===== src/rtl/opcode_pkg.sv =====
// Opcode type, FSM states and immediate field positions,
// shared by the instruction packer and the immediate extender.
package opcode_pkg;

  typedef enum logic [2:0] {
    R_TYPE = 3'd0,
    I_TYPE = 3'd1,
    U_TYPE = 3'd2,
    S_TYPE = 3'd3,
    B_TYPE = 3'd4,
    J_TYPE = 3'd5
  } opc_t;

  typedef enum logic [1:0] {
    S_IDLE  = 2'd0,
    S_RUN   = 2'd1,
    S_DRAIN = 2'd2,
    S_DONE  = 2'd3
  } pack_state_t;

  localparam int I_IMM_HI  = 27;
  localparam int I_IMM_LO  = 15;
  localparam int U_IMM_HI  = 27;
  localparam int U_IMM_LO  = 15;
  localparam int U_IMM2_HI = 9;
  localparam int U_IMM2_LO = 5;

endpackage


===== src/rtl/instr_imm_ins.sv =====
// Combinational immediate inserter: places imm into the
// instruction word so the immediate extender recovers it.
module instr_imm_ins
  import opcode_pkg::*;
(
  input  logic [2:0]  opc,
  input  logic [31:0] fields,
  input  logic [17:0] imm,
  output logic [31:0] word,
  output logic        range_ok
);

  always_comb begin
    word = fields;
    word[31:29] = opc;
    unique case (1'b1)
      (opc == I_TYPE): begin
        word[I_IMM_HI] = imm[17];
        word[I_IMM_HI-1:I_IMM_LO] = imm[11:0];
      end
      (opc == U_TYPE): begin
        word[U_IMM_HI:U_IMM_LO] = imm[17:5];
        word[U_IMM2_HI:U_IMM2_LO] = imm[4:0];
      end
      default: ;
    endcase
  end

  // I-type carries a sign bit plus 12 bits; [16:12] must echo the sign
  assign range_ok = (imm[17:12] == {6{imm[17]}});

endmodule


===== src/rtl/instr_pack.sv =====
// Streaming instruction packer into instruction memory.
// Optional I-type range check: define IMM_RANGE_CHK_EN.
module instr_pack
  import opcode_pkg::*;
#(
  parameter int ADDR_W = 10
) (
  input  logic              clk,
  input  logic              rst_n,
  input  logic              start,
  input  logic [ADDR_W-1:0] start_addr,
  input  logic              in_valid,
  output logic              in_ready,
  input  logic [2:0]        in_opc,
  input  logic [31:0]       in_fields,
  input  logic [17:0]       in_imm,
  input  logic              in_last,
  output logic              imem_we,
  input  logic              imem_ready,
  output logic [ADDR_W-1:0] imem_addr,
  output logic [31:0]       imem_wdata,
  output logic              busy,
  output logic              done,
  output logic [ADDR_W:0]   word_count,
  output logic              err_range
);

  pack_state_t state, state_nx;

  logic              slot_full;
  logic [31:0]       slot_word;
  logic [ADDR_W-1:0] addr;
  logic [ADDR_W:0]   count;
  logic [31:0]       word;
  logic              range_ok;
  logic              accept;
  logic              wr;
  logic              go;

  instr_imm_ins u_ins (
    .opc      (in_opc),
    .fields   (in_fields),
    .imm      (in_imm),
    .word     (word),
    .range_ok (range_ok)
  );

  assign wr       = slot_full && imem_ready;
  assign in_ready = (state == S_RUN) && (!slot_full || imem_ready);
  assign accept   = in_valid && in_ready;
  assign go       = (state == S_IDLE) && start;

  always_ff @(posedge clk or negedge rst_n) begin
    if (!rst_n) state <= S_IDLE;
    else        state <= state_nx;
  end

  always_comb begin
    state_nx = state;
    busy     = 1'b0;
    done     = 1'b0;
    unique case (state)
      S_IDLE:  if (start) state_nx = S_RUN;
      S_RUN: begin
        busy = 1'b1;
        if (accept && in_last) state_nx = S_DRAIN;
      end
      S_DRAIN: if (wr) state_nx = S_DONE;
      S_DONE: begin
        done     = 1'b1;
        state_nx = S_IDLE;
      end
      default: state_nx = S_IDLE;
    endcase
  end

  // A write and a new acceptance in one cycle refill the slot
  always_ff @(posedge clk or negedge rst_n) begin
    if (!rst_n) begin
      slot_full <= 1'b0;
      slot_word <= '0;
      addr      <= '0;
      count     <= '0;
    end else begin
      if (go) begin
        addr  <= start_addr;
        count <= '0;
      end else if (wr) begin
        addr <= addr + ADDR_W'(1);
        if (count != '1) count <= count + (ADDR_W+1)'(1);
      end
      if (accept) begin
        slot_word <= word;
        slot_full <= 1'b1;
      end else if (wr) begin
        slot_full <= 1'b0;
      end
    end
  end

  assign imem_we    = slot_full;
  assign imem_addr  = addr;
  assign imem_wdata = slot_word;
  assign word_count = count;

`ifdef IMM_RANGE_CHK_EN
  logic err_q;

  always_ff @(posedge clk or negedge rst_n) begin
    if (!rst_n)
      err_q <= 1'b0;
    else if (go)
      err_q <= 1'b0;
    else if (accept && in_opc == I_TYPE && !range_ok)
      err_q <= 1'b1;
  end

  assign err_range = err_q;
`else
  logic unused_range_ok;
  assign unused_range_ok = range_ok;
  assign err_range = 1'b0;
`endif

endmodule


===== config.mk =====
export PLATFORM = ihp-sg13g2
export DESIGN_NAME = instr_pack
export DESIGN_NICKNAME = d
export VERILOG_FILES = /design/src/rtl/opcode_pkg.sv /design/src/rtl/instr_imm_ins.sv /design/src/rtl/instr_pack.sv
export SDC_FILE = /design/constraint.sdc
export NUM_CORES = 1
export LEC_CHECK = 0
export BUFFER_PORTS_ARGS = -buffer_cell sg13g2_buf_2
export CAP_MARGIN = 30
export CORE_ASPECT_RATIO = 0.75
export CORE_MARGIN = 20
export CORE_UTILIZATION = 30
export DETAILED_ROUTE_END_ITERATION = 10
export PLACE_DENSITY = 0.61
export REMOVE_ABC_BUFFERS = 1
export SYNTH_ARGS = -nofsm -noshare
export SYNTH_HDL_FRONTEND = slang
export SYNTH_SLANG_ARGS = --single-unit

===== constraint.sdc =====
create_clock -name clk -period 1.1 [get_ports clk]
set_input_delay 0.22 -clock clk [delete_from_list [all_inputs] [get_ports clk]]
set_output_delay 0.22 -clock clk [all_outputs]
set_load 0.01 [all_outputs]

### Yosys cells after proc, flatten, opt, wreduce, memory -nomap -nowiden

Index checks and enable logic that the tools add are counted.

* register bits after elaboration: 56
* output and inout port bits: 58
* input port bits: 69

* reduce and logical (&&, ||, !) cells: 13
* muxes and demuxes: 15
* eq/ne operators: 9
* $add $sub $neg: 2

Operators with widths (number)
* 11-bit two-way mux: 3
* 13-bit one-hot mux with 2 select lines: 1
* 10-bit two-way mux: 2
* 11-bit by 1-bit adder with 11-bit output (second input constant): 1
* 11-bit != test (second input constant): 1
* 10-bit by 1-bit adder with 10-bit output (second input constant): 1
* 2-bit one-hot mux with 4 select lines: 1
* 2-bit two-way mux: 3
* 2-bit nonzero test: 3
* 1-bit logical AND: 5
* 5-bit two-way mux: 1
* 2-bit equality test (second input constant): 2
* 1-bit two-way mux: 4
* 2-bit != test (second input constant): 2
* 3-bit by 1-bit equality test with 1-bit output (second input constant): 1
* 3-bit by 2-bit equality test with 1-bit output (second input constant): 1
* 3-bit AND reduction: 1
* 2-bit by 1-bit equality test with 1-bit output (second input constant): 1
* 2-bit zero test: 1
* 2-bit by 1-bit != test with 1-bit output (second input constant): 1
* 2-bit AND reduction: 1
* 1-bit zero test: 1
* 1-bit logical OR: 1

### Logic depth before layout (Yosys ltp)

Gate-level depths: netlist of the first run.

* depth after elaboration: 7
* mapped depth: 7
* gate-level depth less buffers: 5

### By module

Synthesis of the first run repeated with hierarchy kept, for this count alone.

* cells, all modules: 352
* area total of the unflattened synthesis: 6032.8 um^2

By module, submodules not included
* instr_pack: times used 1, area an instance 4737.3 um^2, cells an instance 225, sequential area each 2743.4 um^2
* instr_imm_ins: times used 1, area an instance 1295.5 um^2, cells an instance 127, sequential area each 0.0 um^2

### Least setup slack after synthesis of the first run

OpenSTA, ideal clock, no wires.

* path type: flip-flop to flip-flop
* start: register slot_full, in the netlist imem_we
* end: register count[9], in the netlist word_count[9]
* path slack: 0.085 ns
* cell stages (with the launch flop): 5
* buffers on the path: 0
* arrival time: 0.877 ns
* required time: 0.962 ns
* cells stage by stage: dfrbpq_1 nand4_1 nor3_2 nand3_1 a221oi_1

* word-level cells in the longest chain between the ends: 3

RTL lines
* start: declaration: line instr_pack.sv:30 `logic slot_full;`
* start signal: assignment: line instr_pack.sv:80 `slot_full <= 1'b0;`
* start signal: assignment: line instr_pack.sv:94 `slot_full <= 1'b1;`
* start signal: assignment: line instr_pack.sv:96 `slot_full <= 1'b0;`
* 1-bit logical AND: line instr_pack.sv:48 `assign wr = slot_full && imem_ready;`
* 2-bit nonzero test (no line)
* 2-bit AND reduction (no line)
* end signal: assignment: line instr_pack.sv:90 `if (count != '1) count <= count + (ADDR_W+1)'(1);`
* end: declaration: line instr_pack.sv:33 `logic [ADDR_W:0] count;`

No other way between the ends.
A chain may end at the register's enable or synchronous reset.

### Worst setup path after layout of the first run

* start: register count[5], in the netlist word_count[5]
* end: register count[8], in the netlist word_count[8]

* word-level cells in the longest chain between the ends: 4
* elaborated cells between the ends (all ways): 7
* classes of those cells: add/sub (1); eq/ne (1); mux (3); reduce/logical (2)

RTL lines
* 11-bit by 1-bit adder with 11-bit output: line instr_pack.sv:90
* 11-bit two-way mux: line instr_pack.sv:90
* 11-bit two-way mux: line instr_pack.sv:88 `end else if (wr) begin`
* 11-bit two-way mux: line instr_pack.sv:85 `if (go) begin`

Parallel ways exist; a longest one is shown, timed or not. The select of a mux whose other input is x is not followed.

==> results of run 1 <==
-- registers in the layout, summed over array words and instances, names as in the netlist --
register    flops
imem_wdata     32
word_count     11
imem_addr      10
state           2
imem_we         1
-- worst paths after layout --
path	from	end	slack [ns]	cells after the start
max in group asynchronous	rst_n	imem_wdata[22]	0.48	2
min in group asynchronous	rst_n	imem_wdata[7]	0.32	1
hold / removal	start_addr[3]	imem_addr[3]	0.20	3
hold reg to reg	imem_wdata[17]	imem_wdata[17]	0.28	2
setup reg to reg	word_count[5]	word_count[8]	0.1	6
setup / recovery	word_count[5]	word_count[8]	0.1	6
-- cells in the mapped netlist (6+ instances only) --
cell type,instances,area share (%)
nand4_1,6,1.2
xnor2_1,7,1.9
mux2_1,38,13
o21ai_1,64,11
nor2_1,6,0.79
inv_1,9,0.89
buf_2,8,1.3
a21oi_1,9,1.5
nand2b_1,15,2.5
nand2_1,30,4.0
or2_1,13,2.2
nand3_1,6,0.99
nor3_1,8,1.3
buf_1,12,1.6
dfrbpq_1,56,50
-- layer usage --
layer / share of wire, % / wire, um / vias up
Metal2: 52 / 6940 / 1206
Metal5: 0 / 0 / -
Metal3: 47 / 6330 / 28
Metal4: 1.0 / 139 / 0
Metal1: - / - / 1498
-- metrics by stage --
stage | utilization [%] | hold WS (ns) | TNS, ns | power (mW)
detailed placement | 39.4 | 0.278 | -0.0250 | 6.68
global placement | 39.4 | 0.273 | -0.0133 | 6.63
floorplan | - | 0.288 | -8.47 | 5.37
CTS | 40.6 | 0.190 | 0 | 7.77
finish | 40.9 | 0.203 | 0 | 7.67
global route | 40.9 | 0.185 | 0 | 8.10
-- cell type report --
type,count,area (um^2)
flip-flops and latches,56,2750
tie cells,1,7.26
clock buffers,9,212
inverters,9,49.0
multi-input cells,230,2520
repair buffers,183,1670
fillers,1121,10400
-- power by group --
| part | switching (mW) | internal (mW) | total [mW] |
|---|---|---|---|
| Combinational | 1.10 | 1.22 | 2.32 |
| Sequential | 0.350 | 3.92 | 4.27 |
| Clock | 0.474 | 0.603 | 1.08 |
| Total | 1.92 | 5.75 | 7.67 |
-- worst max-delay path, delay by kind of cell (launching register included) --
family,cells,cell delay [ns]
AO/OA/AOI/OAI,1,0.06
buffers and inverters,2,0.23
flip-flops,1,0.18
AND/OR/NAND/NOR,3,0.39
-- what timing repair did --
item                                   4_1_cts  5_1_grt
setup endpoints to repair                    0       25
hold buffers                                 0        0
endpoints found under the hold margin        0        0
resized for setup                            0        2
setup buffers                                0        5
-- kinds of logic after synthesis --
group / after synthesis / synth area share, %
AOI/OAI and AO/OA: 77 / 13.1
xor gates and xnor gates: 11 / 2.91
buffers and inverters: 29 / 3.81
DFF: 56 / 50.1
muxes: 38 / 12.6
other: 1 / 0.132
and+or+nand+nor: 104 / 17.4
-- cell usage in the layout (no fill, tap or decap), types with 3 or more instances in the layout --
master	netlist	final
or3_1	3	3
a21oi_1	9	9
and4_1	4	4
mux2_1	38	38
nor2_1	6	6
nand2b_1	15	15
buf_4	0	4
nand3b_1	3	3
nand3_1	6	6
nor3_1	8	8
xnor2_1	7	7
and2_1	3	3
inv_1	9	9
buf_8	0	14
buf_1	12	45
nand4_1	6	6
xor2_1	4	4
o21ai_1	64	64
buf_2	8	129
dfrbpq_1	56	55
or2_1	13	13
nand2_1	30	30
==> results.py, run 1 <==
metrics = {
    "status": {
        "status": "completed",
    },
    "sta": {
        "final-hold-violation-count": 0,
        "drv_fanout": 0,
        "setup_ws_ns": 0.0990,
        "rsz0062_at_grt": "false",
        "relSlewSlack_pct": 90.5,
        "fmax_mhz": 999,
        "final.period_utilization_pct": 91.0,
        "period_minus_slack_ns": 1.00,
        "setup_viol": 0,
        "maxSlewViolCount": 0,
        "finClkSkew_ns": 0.00154,
        "tightest_slew_ns": 0.238,
    },
    "finish": {
        "area_delta_synth_final_pct": 31.6,
        "drive_above_1_share_pct": 30.9,
        "antennaDiodeCount": 0,
        "final_net_count": 559,
        "layoutNonFillerInstCount": 488,
        "design_area_um2": 7210,
    },
    "logic_synthesis": {
        "synth.distinct_cells": 27,
        "syn_area_um2": 5480,
        "ys_seq_area_share_pct": 50.1,
        "synth_top_flop_cell": "dfrbpq_1",
        "ys_ff_latch": 56,
        "syn_area_per_cell_um2": 17.3,
        "yosysWarningCount": 1,
        "synth_cells": 316,
    },
    "floorplan": {
        "fp.dieW_um": 196,
        "core.rowCount": 30,
        "num_io_pins": 127,
        "nWellTaps": 0,
        "core_area_um2": 17600,
        "fp.dieArea_um2": 30800,
        "start_util_pct": 31.1,
        "die_h_um": 157,
    },
    "global_routing": {
        "grtUsagemetal4_pct": 0,
        "gr-usage-metal3_pct": 10.1,
        "grt.overflow.total": 0,
        "metal2_usage_pct": 13.7,
        "grt_pass1_vias": 2952,
        "grt_max_degree": 9,
        "antenna_found_initial": 0,
        "grt_pass1_wl_um": 20400,
        "grt_usage_pct": 5.86,
        "top_usage_layer": "Metal2",
    },
    "power_and_ir_drop": {
        "ir_drop_v": 0.0189,
        "leakagePower_nw": 690,
        "power-per-cell-area_nw_per_um2": 1060,
    },
    "detailed_routing": {
        "drt_iter0_markers": 106,
        "wl_um": 13400,
        "vias_per_cell": 5.60,
        "ant_nets": 0,
        "wl_per_cell_um": 27.5,
        "firstDrtPassIters": 4,
        "vias": 2732,
        "drc": 0,
    },
    "setup_path": {
        "cp.required_ns": 1.14,
        "cp_max_fo": 6,
        "crit_path_cell_trace": "buf_1, nand2_1, nor3_2, buf_1, a21oi_1, nor3_1",
        "crit_top_cell": "buf_1",
        "endpoint_kind": "flip-flop",
        "critPathMaxStageDelay_ns": 0.18,
        "crit_type": "flip-flop to flip-flop",
        "cpMaxStageDelayCell": "dfrbpq_1",
        "worstSetupStartpointType": "flip-flop",
        "worstPathArrival_ns": 1.04,
    },
    "clocking": {
        "htree_levels": 3,
        "cts-root-buf": "buf_8",
        "cts_buffer_depth": 2,
        "clock_sinks": 56,
        "cts_buffers": 9,
        "clk_pin_slew_ns": 0.03,
        "clk_latency_ns": 0.17,
        "cts_tree": "done",
    },
    "place": {
        "dp_hpwl_um": 11100,
        "place_ws_ns": -0.0214,
        "dpl-instance-area_um2": 6950,
        "place_inst": 474,
        "gp_congestion": 0.524,
        "portBuffers": 122,
    },
    "run": {
        "maxCapViolCount": 0,
    },
    "min_path": {
        "hold_class": "primary input to flip-flop",
    },
}
(Power assumes the default switching activity.)
==> run 2: changes to the inputs <==
- PLACE_DENSITY: 0.61 -> 0.63
- clock period: 1.1 -> 0.84 ns (I/O delays scaled with it)
==> run 2 against run 1 <==
  * The run now ends with negative setup slack unresolved
  * Total power increased by 45%
  * Count of clock-buffer cells in the layout unchanged
  * Final area up 14%
  * Utilization up 5.6 points
  * Clock power rose by 31%
  * Combinational power rose by 79%
  * Critical path depth is 1 higher
  * Hold slack worse by 0.051 ns
  * Critical endpoint is now imem_wdata[25]
  * Largest power group unchanged
==> results.py, run 2 (same netlist as run 1, synthesis figures left out) <==
metrics = {
    "status": {
        "status": "finished, violations left",
        "violations": "negative setup slack",
    },
    "sta": {
        "setup_viol": 56,
        "fmax_mhz": 991,
        "period_minus_slack_ns": 1.01,
        "setup_ws_ns": -0.169,
        "final.period_utilization_pct": 120,
        "drv_fanout": 0,
        "final-hold-violation-count": 0,
        "finClkSkew_ns": 0.00283,
        "maxSlewViolCount": 0,
        "tightest_slew_ns": 0.237,
        "relSlewSlack_pct": 90.6,
        "rsz0062_at_grt": "true",
        "fin_hold_ws_ns": 0.152,
    },
    "detailed_routing": {
        "drt_iter0_markers": 101,
        "drc": 0,
        "wl_um": 14500,
        "vias_per_cell": 5.49,
        "ant_nets": 0,
        "wl_per_cell_um": 26.3,
        "firstDrtPassIters": 4,
        "vias": 3018,
    },
    "setup_path": {
        "cp_num_buf_inv": 3,
        "r2r_setup_slack_ns": -0.17,
        "crit_path_cell_trace": "nand2b_2, buf_1, nor3_2, buf_8, buf_16, o21ai_1, o21ai_1",
        "cpMaxStageDelayCell": "dfrbpq_1",
        "crit_type": "flip-flop to flip-flop",
        "worstPathArrival_ns": 1.05,
        "cp.required_ns": 0.88,
        "cp_max_fo": 8,
        "crit_top_cell": "o21ai_1",
        "critPathMaxStageDelay_ns": 0.18,
        "worstSetupStartpointType": "flip-flop",
        "endpoint_kind": "flip-flop",
        "cpLargestDelayFamily": "buffers and inverters",
    },
    "place": {
        "portBuffers": 122,
        "dp_hpwl_um": 11500,
        "gp_congestion": 0.532,
        "place_ws_ns": -0.236,
    },
    "clocking": {
        "cts_buffers": 9,
        "clock_sinks": 56,
        "hold_buffers": 0,
        "clk_pin_slew_ns": 0.03,
        "cts_tree": "done",
        "cts_buffer_depth": 2,
        "clk_latency_ns": 0.18,
        "htree_levels": 3,
        "cts-root-buf": "buf_8",
    },
    "run": {
        "maxCapViolCount": 0,
    },
    "global_routing": {
        "grt_usage_pct": 6.29,
        "grt_pass1_vias": 3168,
        "grt_max_degree": 9,
        "grt.overflow.total": 0,
        "grt_pass1_wl_um": 22100,
        "antenna_found_initial": 0,
    },
    "finish": {
        "area_delta_synth_final_pct": 49.6,
        "antennaDiodeCount": 0,
        "layout_commonest_cell": "buf_2",
        "drive_above_1_share_pct": 38.5,
        "final_cell_mix": "buf_2, buf_1, o21ai_1, dfrbpq_1, mux2_1",
        "final_net_count": 621,
        "largest_reg_flops": 32,
        "fin_util_pct": 46.5,
    },
    "power_and_ir_drop": {
        "leakagePower_nw": 646,
        "power-per-cell-area_nw_per_um2": 1350,
        "ir_drop_v": 0.0296,
    },
    "floorplan": {
        "fp.dieW_um": 196,
        "core_area_um2": 17600,
        "core.rowCount": 30,
        "num_io_pins": 127,
        "start_util_pct": 31.1,
        "fp.dieArea_um2": 30800,
        "nWellTaps": 0,
        "die_h_um": 157,
    },
    "min_path": {
        "hold_class": "primary input to flip-flop",
    },
}
==> run 2: cell types whose count changed in the layout (fill, tap and decap cells not counted), sizes merged <==
cell / delta
buf: +62
==> run 2: final cells by class <==
cell class	count	area, um^2
Fill cell	1077	9440
Sequential cell	56	2750
Multi-Input combinational cell	230	2650
Timing Repair Buffer	245	2520
Clock buffer	9	212
Inverter	9	50.8
Tie cell	1	7.26
==> run 2: stage by stage <==
stage | power, mW | instances | TNS (ns) | cell area (um^2)
3_3_place_gp | 9.10 | 510 | -6.24 | 7420
2_1_floorplan | 7.04 | 296 | -19.86 | 5320
6_report | 11.1 | 550 | -6.57 | 8190
3_5_place_dp | 9.17 | 510 | -7.48 | 7420
4_1_cts | 11.0 | 546 | -5.62 | 8020
5_1_grt | 11.7 | 550 | -9.70 | 8190
==> run 2: where the power goes <==
part           switching, mW  internal [mW]  total [mW]
Sequential             0.373           5.14        5.51
Combinational           1.81           2.35        4.16
Clock                  0.633          0.789        1.42
Total                   2.82           8.28        11.1
==> run 2: worst paths after layout <==
check / from / endpoint / depth (start not counted)
min: start_addr[3] / imem_addr[3] / 3
max: state[1] / imem_wdata[25] / 7
max reg2reg: state[1] / imem_wdata[25] / 7
min in group asynchronous: rst_n / imem_addr[3] / 1
min reg2reg: imem_wdata[16] / imem_wdata[16] / 2
max in group asynchronous: rst_n / imem_addr[5] / 2
==> run 2: routing by layer <==
layer,track usage [%],wire length (um)
Metal5,0,0
Metal4,0,218
Metal2,16.4,7970
Metal3,9.70,6300
==> run 2: worst min-delay path, cell delays in order <==
cell and delay (ns):
buf_2 0.06, nand2_1 0.03, o21ai_1 0.04
==> run 2: timing repair <==
item,4_1_cts,5_1_grt
setup buffers,27,8
setup endpoints to repair,59,64
resized for setup,35,31
pin swaps,35,22
